--- src/rtl/mux21_rr_arbiter_if.sv ---
// Two streaming sources plus one registered output stream.
// The arbiter uses the master view; the sources and sink use the slave view.
interface mux21_rr_arbiter_if #(
  parameter int WIDTH = 8
);
  logic             a_valid;
  logic [WIDTH-1:0] a_data;
  logic             a_last;
  logic             a_ready;
  logic             b_valid;
  logic [WIDTH-1:0] b_data;
  logic             b_last;
  logic             b_ready;
  logic             out_valid;
  logic [WIDTH-1:0] out_data;
  logic             out_last;
  logic             out_src;
  logic             out_ready;

  modport master (
    input  a_valid, a_data, a_last, b_valid, b_data, b_last, out_ready,
    output a_ready, b_ready, out_valid, out_data, out_last, out_src
  );

  modport slave (
    output a_valid, a_data, a_last, b_valid, b_data, b_last, out_ready,
    input  a_ready, b_ready, out_valid, out_data, out_last, out_src
  );
endinterface

--- src/rtl/mux21_rr_arbiter.sv ---
// Round-robin owner of a 2:1 select path between sources A and B.
// A grant lasts for a whole packet, ended by last or by a beat-count cap;
// the selected beat lands in a single registered output stage.
//
// state | meaning
// IDLE  | no owner; pick next owner from requests and prio
// OWN_A | A owns the mux (sel = 0) until its packet ends or hits the cap
// OWN_B | B owns the mux (sel = 1) until its packet ends or hits the cap
module mux21_rr_arbiter #(
  parameter int WIDTH     = 8,
  parameter int MAX_BEATS = 16
) (
  input  logic                   clk,
  input  logic                   rst_n,
  mux21_rr_arbiter_if.master     bus,
  output logic                   sel,
  output logic                   overrun
);

  localparam int CNT_W = (MAX_BEATS > 1) ? $clog2(MAX_BEATS) : 1;

  typedef enum logic [1:0] {IDLE, OWN_A, OWN_B} state_t;

  state_t             state, state_nxt;
  logic               prio;
  logic [CNT_W-1:0]   beat_cnt;
  logic               out_valid;
  logic [WIDTH-1:0]   out_data;
  logic               out_last;
  logic               out_src;

  logic               space;
  logic               owner_valid;
  logic               owner_last;
  logic [WIDTH-1:0]   owner_data;
  logic               xfer;
  logic               cap;
  logic               release_grant;

  // The output stage can take a beat when empty or being drained this cycle.
  assign space         = ~out_valid | bus.out_ready;
  assign owner_valid   = sel ? bus.b_valid : bus.a_valid;
  assign owner_last    = sel ? bus.b_last  : bus.a_last;
  assign owner_data    = sel ? bus.b_data  : bus.a_data;
  assign xfer          = (state != IDLE) & owner_valid & space;
  assign cap           = (beat_cnt == CNT_W'(MAX_BEATS - 1));
  assign release_grant = xfer & (owner_last | cap);

  assign bus.a_ready   = (state == OWN_A) & space;
  assign bus.b_ready   = (state == OWN_B) & space;
  assign bus.out_valid = out_valid;
  assign bus.out_data  = out_data;
  assign bus.out_last  = out_last;
  assign bus.out_src   = out_src;

  // State register.
  always_ff @(posedge clk or negedge rst_n) begin
    if (!rst_n) state <= IDLE;
    else        state <= state_nxt;
  end

  // Next-state: grant from IDLE with prio as tie-break, release on last or cap.
  always_comb begin
    state_nxt = state;
    case (state)
      IDLE: begin
        if (bus.a_valid && (!bus.b_valid || !prio)) state_nxt = OWN_A;
        else if (bus.b_valid)                        state_nxt = OWN_B;
      end
      OWN_A, OWN_B: begin
        if (release_grant) state_nxt = IDLE;
      end
      default: state_nxt = IDLE;
    endcase
  end

  // Select, priority, beat counter, overrun pulse and the output stage.
  always_ff @(posedge clk or negedge rst_n) begin
    if (!rst_n) begin
      sel       <= 1'b0;
      prio      <= 1'b0;
      beat_cnt  <= '0;
      overrun   <= 1'b0;
      out_valid <= 1'b0;
      out_data  <= '0;
      out_last  <= 1'b0;
      out_src   <= 1'b0;
    end else begin
      overrun <= xfer & cap & ~owner_last;
      if (state == IDLE) begin
        if (state_nxt == OWN_A)      sel <= 1'b0;
        else if (state_nxt == OWN_B) sel <= 1'b1;
      end
      if (xfer) begin
        out_valid <= 1'b1;
        out_data  <= owner_data;
        out_last  <= owner_last | cap;
        out_src   <= sel;
        if (release_grant) begin
          beat_cnt <= '0;
          prio     <= ~sel;
        end else begin
          beat_cnt <= beat_cnt + 1'b1;
        end
      end else if (bus.out_ready) begin
        out_valid <= 1'b0;
      end
    end
  end

endmodule

--- src/flat_wrapper.sv ---
// flat-port wrapper written by rule: the top's interface ports become plain ports
module mux21_rr_arbiter_flat 
#(
  parameter int WIDTH     = 8,
  parameter int MAX_BEATS = 16
)
  (clk, rst_n, sel, overrun, bus_a_valid, bus_a_data, bus_a_last, bus_b_valid, bus_b_data, bus_b_last, bus_out_ready, bus_a_ready, bus_b_ready, bus_out_valid, bus_out_data, bus_out_last, bus_out_src);
  mux21_rr_arbiter_if #(.WIDTH(WIDTH)) bus_i ();
  input  logic clk;
  input  logic rst_n;
  output logic sel;
  output logic overrun;
  input wire logic [$bits(bus_i.a_valid)-1:0] bus_a_valid;
  input wire logic [$bits(bus_i.a_data)-1:0] bus_a_data;
  input wire logic [$bits(bus_i.a_last)-1:0] bus_a_last;
  input wire logic [$bits(bus_i.b_valid)-1:0] bus_b_valid;
  input wire logic [$bits(bus_i.b_data)-1:0] bus_b_data;
  input wire logic [$bits(bus_i.b_last)-1:0] bus_b_last;
  input wire logic [$bits(bus_i.out_ready)-1:0] bus_out_ready;
  output wire logic [$bits(bus_i.a_ready)-1:0] bus_a_ready;
  output wire logic [$bits(bus_i.b_ready)-1:0] bus_b_ready;
  output wire logic [$bits(bus_i.out_valid)-1:0] bus_out_valid;
  output wire logic [$bits(bus_i.out_data)-1:0] bus_out_data;
  output wire logic [$bits(bus_i.out_last)-1:0] bus_out_last;
  output wire logic [$bits(bus_i.out_src)-1:0] bus_out_src;
  assign bus_i.a_valid = bus_a_valid;
  assign bus_i.a_data = bus_a_data;
  assign bus_i.a_last = bus_a_last;
  assign bus_i.b_valid = bus_b_valid;
  assign bus_i.b_data = bus_b_data;
  assign bus_i.b_last = bus_b_last;
  assign bus_i.out_ready = bus_out_ready;
  assign bus_a_ready = bus_i.a_ready;
  assign bus_b_ready = bus_i.b_ready;
  assign bus_out_valid = bus_i.out_valid;
  assign bus_out_data = bus_i.out_data;
  assign bus_out_last = bus_i.out_last;
  assign bus_out_src = bus_i.out_src;
  mux21_rr_arbiter #(.WIDTH(WIDTH), .MAX_BEATS(MAX_BEATS)) u_core (.clk(clk), .rst_n(rst_n), .bus(bus_i), .sel(sel), .overrun(overrun));
endmodule
--- config.mk ---
export PLATFORM = ihp-sg13g2
export DESIGN_NAME = mux21_rr_arbiter_flat
export DESIGN_NICKNAME = d
export VERILOG_FILES = /design/src/rtl/mux21_rr_arbiter_if.sv /design/src/rtl/mux21_rr_arbiter.sv /design/src/flat_wrapper.sv
export SDC_FILE = /design/constraint.sdc
export NUM_CORES = 1
export LEC_CHECK = 0
export CORE_MARGIN = 22
export CORE_UTILIZATION = 30
export DETAILED_ROUTE_END_ITERATION = 8
export DONT_BUFFER_PORTS = 1
export PLACE_DENSITY = 0.46
export SLEW_MARGIN = 5
export SYNTH_ARGS = -nofsm -noshare
export SYNTH_HDL_FRONTEND = slang
export SYNTH_SLANG_ARGS = --single-unit
export TNS_END_PERCENT = 1
--- constraint.sdc ---
create_clock -name clk -period 1.3 [get_ports clk]
set_input_delay 0.26 -clock clk [delete_from_list [all_inputs] [get_ports clk]]
set_output_delay 0.26 -clock clk [all_outputs]
set_load 0.02 [all_outputs]
==> impl_results.md, run 1 <==
* Multi-input gate area at just over 700 µm²
* Largest net degree at the start of global routing at 21
* Simple-gate share of the synthesized area at 20.7%
* Crit-path cells: mux2_1 > nand3_1 > or2_1 > o21ai_1
* Commonest non-fill, non-tap cell in the layout: dfrbpq_1
* Worst path max stage delay at 0.24 ns
* CTS hold repair buffers at 0
* Combinational fraction of design power at between 20% and 30%
* Die footprint at 0.0145 mm²
* Row count at 20
* Final std cells w/o fill at 111
* Sequential share of power at 63.4%
* Register area at 980 µm²
* Data required time at the worst endpoint at 1.36 ns
* PortBufs at 0
* Diode count at 0
* Proportion of synthesized area in mux cells at just over 3%
* Pre-CTS WS at around 0.2 ns
* Final setup vio count at 0
* Routed wire per std cell at 31.8 µm
* Vias in the first global route at between 700 and 800
* Most frequent cells in the layout: dfrbpq_1 (20), o21ai_1 (18), nand2_1 (11), a21oi_1 (11), and2_1 (10)
* Crit path max-delay cell type: nand3_1
* Mean Syn Cell Area at 16.9 µm²
* Drt first-iter violations at 33
* Cell Area, Synth at 0.00176 mm²
* DP Area at 0.00175 mm²
* DP Wirelength at roughly 2800 µm
* Final hold viol count at 0
* Total track usage at under 10%
* Clock skew at 0.00255 ns
* Yosys cell types at 17
* Grt total ovfl at 0
* Sw Share at 29.9%
* Run status: completed
* Die height at 121 µm
* DRT Metal2 WL at 1930 µm
* Clock group share of total power at 12.5%
* Routed wire length at 3530 µm
* Crit path max fanout at 7
* Fmax at 916 MHz
* Total CTS buffers at 5
* Worst-Skew Late Latency at 0.19 ns
* Post-route setup TNS at 0 ns
* Max clock buf depth at 2
* Syn nets at 127
* Die W at 121 µm
* Post-route minimum period at around 1.1 ns
* Metal4 WL at 41 µm
* Sequential area share after synthesis at 55.8%
* Crit path arrival time at 1.15 ns
* Post-synth top area cell: dfrbpq_1
* Pint at 1.54 mW
* Share of the synthesized area in the top cell type at between 50% and 60%
* Main combinational cell family by area after synthesis: simple AND/OR/NAND/NOR gates
* Max-fanout violation count at 0
* Peak VDD IR at 0.00769 V
* Reg clk slew, reported paths at 0.04 ns
* Share of the clock period used by the worst path at a little over four fifths
* GPL Wtd Cong at around 0.52
* Crit. End Element: flip-flop
* Top post-synthesis cells by area: dfrbpq_1 (56%), o21ai_1 (9.3%), a21oi_1 (5.7%)
* First-pass detailed-route iteration total at 4
* Post-CTS Setup Inserts at 0
* Worst Path Buf+Inv at 0
* Final Slew Violations at 0
* Initial antenna violation count at 0
* Leakage power at 252 nW
* Cells after DPL at about 110
* Vias per cell at 6.47
* Synthesis-to-finish area growth at 3.62%
* Final ANT Viol Nets at 0
* Tap Cells at 0
* H-Tree Depth at 2
* Setup CP Type: reg2reg
* CTS tree: built
* Clk sinks at 20
* Clk root buf: buf_4
* Hold WC Path Type: in2async
* Global-route wire length before repair at 5370 µm
* Nets@finish at roughly 140
* Core area at 0.00577 mm²
* Synthesized instance count at approximately 100
* Worst slew margin at 89.6%
* Xor-xnor portion of the synthesized cell area at 0%
* Worst Setup Start Kind: flip-flop
* Count of yosys warnings during synthesis at 1
* Routed vias at 718
* Design Area, Final at 0.00182 mm²
* Top Family by Delay on Critical Path: simple AND/OR/NAND/NOR gates
* Fraction of layout instances using a drive strength above 1 at 5.41%
* Starting density of the core at 30.4%
* PwrDens at 1210 mW/mm²
* Fillcell total at approximately 400
* Residual DRC at 0
* Io pins at 38
* Unrepaired setup endpoints after global routing: no
* Metal3 wire length at 1560 µm
* Hold Slack at 0.167 ns
* Maxcap violations at 0
* Net Switching at 0.658 mW
* Fin worst setup slack at around 0.21 ns
* Slew @ Worst Pin at between 0.2 and 0.3 ns
* Post-synthesis compound-gate area fraction at between 15 and 20%
* Yosys reg bits at 20
* Cells resized by post-CTS repair at 0
cell type report:
| cell class | instances | area share, % |
|---|---|---|
| timing repair buffer | 6 | 2.39 |
| sequential | 20 | 53.8 |
| multi-input combinational | 77 | 38.9 |
| clock buffer | 5 | 3.99 |
| inverter | 3 | 0.897 |
final timing paths:
path / startpoint / end / slack (ns) / cells past startpoint
min: rst_n / u_core.bus.out_data[0]$_DFFE_PN0P_ / 0.17 / 0
min in group clk: bus_b_valid / u_core.bus.out_src$_DFFE_PN0P_ / 0.19 / 2
max: u_core.sel$_DFFE_PN0P_ / u_core.beat_cnt[3]$_DFFE_PN0P_ / 0.21 / 4
max reg2reg: u_core.sel$_DFFE_PN0P_ / u_core.beat_cnt[3]$_DFFE_PN0P_ / 0.21 / 4
max in group asynchronous: rst_n / u_core.bus.out_valid$_DFFE_PN0P_ / 1.11 / 0
min reg2reg: u_core.beat_cnt[1]$_DFFE_PN0P_ / u_core.beat_cnt[1]$_DFFE_PN0P_ / 0.31 / 2
synth_stat cells:
master	n
and2_1	10
inv_1	3
buf_2	1
nor2b_1	1
buf_4	3
nand3b_1	1
a21oi_1	11
or2_1	2
dfrbpq_1	20
a21o_1	1
o21ai_1	18
nand2b_1	6
nor2_1	6
a21oi_2	1
nand2_1	11
nand3_1	6
mux2_1	3
through the flow:
stage / util (%) / power, mW
after global routing: 31.5 / 2.34
after detailed placement: 30.3 / 1.95
after floorplan: - / 1.81
after global placement: 30.3 / 1.93
after CTS: 31.5 / 2.23
final: 31.5 / 2.20
kinds of logic (layout without fill, tap and decap cells):
group,count (synthesis),after routing
AOI/OAI and AO/OA,31,31
buffers and inverters,7,14
DFF,20,20
muxes,3,3
and+or+nand+nor,43,43
power by group through the flow:
stage / clock [mW] / combinational, mW / sequential (mW)
after global routing: 0.301 / 0.615 / 1.42
after floorplan: 0 / 0.449 / 1.36
after global placement: 0 / 0.526 / 1.41
after CTS: 0.281 / 0.543 / 1.40
after detailed placement: 0 / 0.545 / 1.41
final: 0.274 / 0.531 / 1.39
registers in the layout, summed over array words and instances (netlist names):
register / flops
u_core.state: 2
u_core.bus.out_src: 1
u_core.overrun: 1
u_core.bus.out_valid: 1
u_core.bus.out_data: 8
u_core.bus.out_last: 1
u_core.sel: 1
u_core.prio: 1
u_core.beat_cnt: 4
layer usage:
layer / track usage (%) / up-vias / part of all wire, %
Metal1: - / 382 / -
Metal2: 9.20 / 328 / 55
Metal3: 5.85 / 8 / 44
Metal4: 0 / 0 / 1.2
Metal5: 0 / - / 0
Note: power is estimated with default switching activity, not from simulation.
==> run 2, diff against run 1 <==
Settings changed: ABC_AREA from default to 1, PLACE_DENSITY 0.46 to 0.47.
Clock period 1.3 ns to 0.9 ns, I/O delays scaled along.
==> run 2 against run 1 <==
First-iteration DRC count increased by 9.1%. Worst hold slack got worse by 0.077 ns. Global-route usage decreased by 0.19 points. Clock-buffer cell count unchanged. Final area increased by 14%. Die area grew 5.5%. Critical path depth fell by 1. Critical path type is now reg2out. Largest cell class unchanged.
==> impl_results.md, run 2 <==
* Run status: completed (unchanged)
* Io pins at 38 (unchanged)
* Post-synth top area cell: dfrbpq_1 (unchanged)
* Commonest cells in the netlist: nand2_1 (38), dfrbpq_1 (20), o21ai_1 (18), inv_1 (11) (was dfrbpq_1 (20), o21ai_1 (18), a21oi_1 (11), nand2_1 (11), and2_1 (10))
* Flop-to-flop setup slack at 0.07 ns (was 0.21 ns)
* Most frequent cell after synthesis: nand2_1 (was dfrbpq_1)
* Share of the synthesized area in the top cell type at 51.3% (was 55.8%)
* Grt total ovfl at 0 (unchanged)
* Post-route minimum period at 0.861 ns
* Max clock buf depth at 2 (unchanged)
* Mean Syn Cell Area at 14.6 µm² (was 16.9 µm²)
* Nets@finish at 170 (was 136)
* Max-fanout violation count at 0 (unchanged)
* PwrDens at 1730 mW/mm² (was 1210 mW/mm²)
* Crit path arrival time at 0.68 ns (was 1.15 ns)
* Die footprint at 0.0153 mm² (was 0.0145 mm²)
* Diode count at 0 (unchanged)
* Synthesized instance count at 131 (was 104)
* Clk sinks at 20 (unchanged)
* Crit path max fanout at 3 (was 7)
* GPL Wtd Cong at 0.543 (was 0.520)
* Clk root buf: buf_4 (unchanged)
* Die W at 124 µm (was 121 µm)
* Crit. End Element: output port (was flip-flop)
* Yosys reg bits at 20 (unchanged)
* Final setup vio count at 0 (unchanged)
* Worst Setup Start Kind: flip-flop (unchanged)
* Initial antenna violation count at 0 (unchanged)
* Worst slew margin at 94.5% (was 89.6%)
* First-pass detailed-route iteration total at 3 (was 4)
* Largest net degree at the start of global routing at 21 (unchanged)
* Global-route wire length before repair at 5540 µm (was 5370 µm)
* Depth of the worst register-to-register path at 7 (was 4)
* Primary FF master, synth: dfrbpq_1 (unchanged)
* Count of yosys warnings during synthesis at 1 (unchanged)
* Largest regs: u_core.bus.out_data (8), u_core.beat_cnt (4), u_core.state (2) (unchanged)
* Crit-path cells: inv_1 > nor2_1 > and2_2 (was mux2_1 > nand3_1 > or2_1 > o21ai_1)
* Final hold viol count at 0 (unchanged)
* Cells after DPL at 137 (was 106)
* Slew @ Worst Pin at 0.138 ns (was 0.262 ns)
* Most frequent cells in the layout: nand2_1 (36), o21ai_1 (18), dfrbpq_1 (18), inv_1 (11), nand2b_1 (9) (was dfrbpq_1 (20), o21ai_1 (18), nand2_1 (11), a21oi_1 (11), and2_1 (10))
* Biggest register: u_core.bus.out_data (unchanged)
* Data required time at the worst endpoint at 0.72 ns (was 1.36 ns)
* H-Tree Depth at 2 (unchanged)
* Crit path max-delay cell type: dfrbpq_1 (was nand3_1)
* Leakage power at 251 nW (was 252 nW)
* Largest register FFs at 8 (unchanged)
* Core area at 0.00602 mm² (was 0.00577 mm²)
* Multi-input gate area at 807 µm² (was 708 µm²)
* Cell Area, Synth at 0.00191 mm² (was 0.00176 mm²)
* Final std cells w/o fill at 145 (was 111)
* Routed wire length at 3710 µm (was 3530 µm)
* Worst-Skew Late Latency at 0.19 ns (about the same)
* Vias in the first global route at 847 (was 792)
* Unrepaired setup endpoints after global routing: yes (was no)
* DP Wirelength at 3040 µm (was 2780 µm)
* Peak VDD IR at 0.0188 V (was 0.00769 V)
* Commonest non-fill, non-tap cell in the layout: nand2_1 (was dfrbpq_1)
* Final Slew Violations at 0 (unchanged)
* PortBufs at 0 (unchanged)
* Routed vias at 800 (was 718)
* Setup CP Type: reg2out (was reg2reg)
* Starting density of the core at 31.7% (was 30.4%)
* Total CTS buffers at 5 (unchanged)
* Vias per cell at 5.52 (was 6.47)
* Sequential area share after synthesis at 51.3% (was 55.8%)
* Synthesis-to-finish area growth at 8.55% (was 3.62%)
* Register area at 983 µm² (was 980 µm²)
* Reg clk slew, reported paths at 0.04 ns (about the same)
* Row count at 20 (unchanged)
* Syn nets at 154 (was 127)
* Clock skew at 0.00289 ns (was 0.00255 ns)
* Worst path max stage delay at 0.20 ns (was 0.24 ns)
* Die height at 124 µm (was 121 µm)
* Share of the clock period used by the worst path at 95.6%
* DP Area at 0.00194 mm² (was 0.00175 mm²)
* Residual DRC at 0 (unchanged)
* Routed wire per std cell at 25.6 µm (was 31.8 µm)
* Worst r2r src: u_core.sel$_DFFE_PN0P_ (unchanged)
* R2R Path End: u_core.state[1]$_DFF_PN0_ (was u_core.beat_cnt[3]$_DFFE_PN0P_)
* Drt first-iter violations at 36 (was 33)
* CTS hold repair buffers at 0 (unchanged)
* Tap Cells at 0 (unchanged)
* Yosys cell types at 21 (was 17)
* Top post-synthesis cells by area: dfrbpq_1 (51%), nand2_1 (14%), o21ai_1 (8.5%) (was dfrbpq_1 (56%), o21ai_1 (9.3%), a21oi_1 (5.7%))
* CTS tree: built (unchanged)
* Design Area, Final at 0.00207 mm² (was 0.00182 mm²)
* Total track usage at 3.47% (was 3.65%)
* Maxcap violations at 0 (unchanged)
* Fmax at 1160 MHz
* Final ANT Viol Nets at 0 (unchanged)
* Fillcell total at 420 (was 391)
* Hold WC Path Type: in2async (unchanged)
* Fraction of layout instances using a drive strength above 1 at 18.6% (was 5.41%)
-- run 2: cell types whose count changed in the layout (fill, tap and decap cells not counted), sizes merged --
cell,previous run,this run
nand2,11,41
inv,3,14
a21oi,12,2
and2,10,2
buf,11,18
nor2,6,11
mux2,3,0
nand2b,6,9
nand3,6,4
or2,2,0
nor3,0,1
xnor2,0,1
xor2,0,1
-- run 2: critical path, delay by kind of cell, from the launching register on --
| kind | cells | cell delay (ns) |
|---|---|---|
| AND/OR/NAND/NOR | 2 | 0.24 |
| flip-flops | 1 | 0.20 |
| buffers and inverters | 1 | 0.05 |
-- run 2: layer usage --
layer | share of wire [%] | global-route usage [%] | routed length, µm
Metal5 | 0 | 0 | 0
Metal4 | 0.27 | 0 | 10
Metal3 | 50 | 6.23 | 1870
Metal2 | 49 | 7.80 | 1830
-- run 2: how the worst max path moves through the flow --
stage	start	to	slack (ns)	depth (start not counted)
CTS	u_core.state[1]$_DFF_PN0_	bus_b_ready	0.008	3
global placement	u_core.sel$_DFFE_PN0P_	u_core.beat_cnt[1]$_DFFE_PN0P_	0.03	6
detailed placement	u_core.sel$_DFFE_PN0P_	u_core.beat_cnt[0]$_DFFE_PN0P_	0.003	6
floorplan	u_core.sel$_DFFE_PN0P_	u_core.bus.out_data[2]$_DFFE_PN0P_	0.06	5
finish	u_core.state[1]$_DFF_PN0_	bus_b_ready	0.04	3
global route	u_core.state[1]$_DFF_PN0_	bus_b_ready	-0.02	3
-- run 2: what timing repair did --
item,4_1_cts,5_1_grt
setup endpoints to repair,4,20
gates resized for setup,1,11
pin swaps,0,3
setup buffers,0,3
-- run 2: where the power goes --
| part | internal, mW | total, mW | switching, mW |
|---|---|---|---|
| logic | 0.465 | 1.08 | 0.616 |
| clock network | 0.204 | 0.397 | 0.193 |
| registers | 1.79 | 2.10 | 0.316 |
| total | 2.46 | 3.58 | 1.12 |
-- run 2: area by class of cell --
cell class,instances,share of cell area [%]
sequential,20,47.4
multi-input combinational,93,38.9
timing repair buffer,13,6.04
inverter,14,4.11
clock buffer,5,3.50
-- run 2: cell families (layout without fill, tap and decap cells) --
logic type | Yosys count | count (layout) | share of synthesized area, %
buffers and inverters | 18 | 32 | 7.22
flip-flops | 20 | 20 | 51.3
AO/OA/AOI/OAI | 21 | 21 | 10.2
AND/OR/NAND/NOR | 70 | 70 | 29.8
XOR/XNOR | 2 | 2 | 1.52
-- run 2: per-stage QoR --
| step | setup WS (ns) | TNS [ns] | utilization [%] | hold WS [ns] | power [mW] |
|---|---|---|---|---|---|
| after floorplan | 0.0620 | 0 | - | 0.266 | 2.85 |
| after detailed placement | 0.00308 | 0 | 32.2 | 0.283 | 3.13 |
| after global placement | 0.0320 | 0 | 32.2 | 0.282 | 3.10 |
| final | 0.0393 | 0 | 34.4 | 0.0907 | 3.58 |
| after CTS | 0.00750 | 0 | 33.5 | 0.0911 | 3.54 |
| after global routing | -0.0192 | -0.0473 | 34.4 | 0.0805 | 3.82 |
==> run 3, diff against run 2 <==
Settings changed: ABC_AREA 1 to default.
==> run 3 against run 2 <==
Die area fell by 5.2%. Sequential power fell by 7%. The flow now finishes with violations (negative setup slack). Combinational power fell by 6%.
==> impl_results.md, run 3 (synthesis results as in run 1) <==
* Failing checks: negative setup slack
* Crit path max fanout at 8 (was 3)
* Initial antenna violation count at 0 (unchanged)
* Design Area, Final at 0.00201 mm² (was 0.00207 mm²)
* Final std cells w/o fill at 130 (was 145)
* Max-fanout violation count at 0 (unchanged)
* Data required time at the worst endpoint at 0.97 ns (was 0.72 ns)
* Unrepaired setup endpoints after global routing: yes (unchanged)
* Run status: complete, but fails checks (was completed)
* First-pass detailed-route iteration total at 4 (was 3)
* Tap Cells at 0 (unchanged)
* Clock skew at 0.00265 ns (was 0.00289 ns)
* Largest register FFs at 8 (unchanged)
* Drt first-iter violations at 39 (was 36)
* Hold WC Path Type: in2async (unchanged)
* Worst-Skew Late Latency at 0.19 ns (about the same)
* Largest regs: u_core.bus.out_data (8), u_core.beat_cnt (4), u_core.state (2) (unchanged)
* Crit path arrival time at 1.00 ns (was 0.68 ns)
* Final setup vio count at 10 (was 0)
* GPL Wtd Cong at 0.531 (was 0.543)
* CTS hold repair buffers at 0 (unchanged)
* Routed wire length at 3640 µm (was 3710 µm)
* Fmax at 1070 MHz (was 1160 MHz)
* Residual DRC at 0 (unchanged)
* Fraction of layout instances using a drive strength above 1 at 16.9% (was 18.6%)
* Grt total ovfl at 0 (unchanged)
* Fin worst setup slack at -0.0328 ns (was 0.0393 ns)
* Global-route wire length before repair at 5570 µm (was 5540 µm)
* Die height at 121 µm (was 124 µm)
* Slew @ Worst Pin at 0.164 ns (was 0.138 ns)
* Final Slew Violations at 0 (unchanged)
* Commonest non-fill, non-tap cell in the layout: dfrbpq_1 (was nand2_1)
* Post-route minimum period at 0.933 ns (was 0.861 ns)
* Starting density of the core at 30.4% (was 31.7%)
* Die footprint at 0.0145 mm² (was 0.0153 mm²)
* Worst r2r src: u_core.sel$_DFFE_PN0P_ (unchanged)
* Flop-to-flop setup slack at -0.03 ns (was 0.07 ns)
* Cells after DPL at 121 (was 137)
* Final hold viol count at 0 (unchanged)
* H-Tree Depth at 2 (unchanged)
* Core area at 0.00577 mm² (was 0.00602 mm²)
* Clk sinks at 20 (unchanged)
* Setup CP Type: reg2reg (was reg2out)
* Crit. End Element: flip-flop (was output port)
* CTS tree: built (unchanged)
* Nets@finish at 152 (was 170)
* Largest net degree at the start of global routing at 21 (unchanged)
* Depth of the worst register-to-register path at 6 (was 7)
* Total track usage at 3.78% (was 3.47%)
* Total power at 3.42 mW (was 3.58 mW)
* DP Wirelength at 2880 µm (was 3040 µm)
* Metal3 wire length at 1530 µm (was 1870 µm)
* Final ANT Viol Nets at 0 (unchanged)
* DP Area at 0.00188 mm² (was 0.00194 mm²)
* Vias in the first global route at 810 (was 847)
* DRT Metal2 WL at 2080 µm (was 1830 µm)
* Vias per cell at 5.78 (was 5.52)
* Post-route setup TNS at -0.187 ns (was 0 ns)
* Synthesis-to-finish area growth at 14.6% (was 8.55%)
* Worst slew margin at 93.5% (was 94.5%)
* Reg clk slew, reported paths at 0.04 ns (about the same)
* Diode count at 0 (unchanged)
* Leakage power at 241 nW (was 251 nW)
* Row count at 20 (unchanged)
* Die W at 121 µm (was 124 µm)
* Peak VDD IR at 0.00970 V (was 0.0188 V)
* Total CTS buffers at 5 (unchanged)
* R2R Path End: u_core.bus.out_data[6]$_DFFE_PN0P_ (was u_core.state[1]$_DFF_PN0_)
* Maxcap violations at 0 (unchanged)
* Worst Setup Start Kind: flip-flop (unchanged)
* Metal4 WL at 19 µm (was 10 µm)
* Most frequent cells in the layout: dfrbpq_1 (19), o21ai_1 (18), buf_1 (15), nand2_1 (11) (was nand2_1 (36), o21ai_1 (18), dfrbpq_1 (18), inv_1 (11), nand2b_1 (9))
* Share of the clock period used by the worst path at 104% (was 95.6%)
* PwrDens at 1700 mW/mm² (was 1730 mW/mm²)
* Worst Setup SP: u_core.sel$_DFFE_PN0P_ (was u_core.state[1]$_DFF_PN0_)
* Io pins at 38 (unchanged)
* Clk root buf: buf_4 (unchanged)
* Routed vias at 751 (was 800)
* Pre-CTS WS at -0.0297 ns (was 0.00308 ns)
* Biggest register: u_core.bus.out_data (unchanged)
* Max clock buf depth at 2 (unchanged)
* PortBufs at 0 (unchanged)
* Crit path to: u_core.bus.out_data[6]$_DFFE_PN0P_ (was bus_b_ready)
* Routed wire per std cell at 28.0 µm (was 25.6 µm)
## run 3: cell types whose count changed in the layout (fill, tap and decap cells not counted), sizes merged
| cell | before | now |
|---|---|---|
| and2 | 2 | 10 |
| xor2 | 1 | 0 |
| nor3 | 1 | 0 |
| or2 | 0 | 2 |
| a21oi | 2 | 12 |
| buf | 18 | 30 |
| mux2 | 0 | 3 |
| xnor2 | 1 | 0 |
| nand3 | 4 | 6 |
| inv | 14 | 3 |
| nand2 | 41 | 11 |
| nand2b | 9 | 6 |
| nor2 | 11 | 6 |
## run 3: cell type report
cell class	instances	area, µm²
clock buffers	8	94.3
fillers	390	3760
inverters	3	16.3
multi-input cells	77	728
flip-flops and latches	20	982
repair buffers	22	192
## run 3: worst min-delay path by stage
stage                     start                                to  slack, ns  depth (start not counted)
final                     rst_n  u_core.bus.out_valid$_DFFE_PN0P_       0.09                          0
after global routing      rst_n   u_core.bus.out_last$_DFFE_PN0P_       0.09                          0
after CTS                 rst_n    u_core.bus.out_src$_DFFE_PN0P_       0.09                          0
after detailed placement  rst_n    u_core.bus.out_src$_DFFE_PN0P_       0.29                          0
after global placement    rst_n    u_core.bus.out_src$_DFFE_PN0P_       0.29                          0
after floorplan           rst_n    u_core.beat_cnt[0]$_DFFE_PN0P_       0.28                          0
## run 3: what timing repair did
| action | 4_1_cts | 5_1_grt |
|---|---|---|
| resized for setup | 7 | 4 |
| pin swaps | 7 | 7 |
| setup buffers | 0 | 1 |
| endpoints found under the setup margin | 16 | 19 |
## run 3: critical path, stage by stage (launching register included)
cell      delay [ns]
dfrbpq_2        0.19
mux2_1          0.13
nand3_1         0.16
buf_2           0.16
buf_8           0.09
nand2_1         0.04
o21ai_1         0.04
## run 3: stage by stage
step | utilization, % | hold slack, ns
2_1_floorplan | - | 0.276
3_3_place_gp | 32.6 | 0.288
3_5_place_dp | 32.6 | 0.289
4_1_cts | 34.6 | 0.0852
5_1_grt | 34.9 | 0.0871
6_report | 34.9 | 0.0887
## run 3: metal layers
metal / share of wire, % / global-route usage, % / vias to the layer above
Metal5: 0 / 0 / -
Metal4: 0.52 / 0 / 0
Metal3: 42 / 6.08 / 6
Metal2: 57 / 9.46 / 325
Metal1: - / - / 420
## run 3: where the power goes
part | internal (mW) | switching (mW)
clock network | 0.241 | 0.199
logic | 0.475 | 0.550
registers | 1.71 | 0.249
total | 2.42 | 0.998
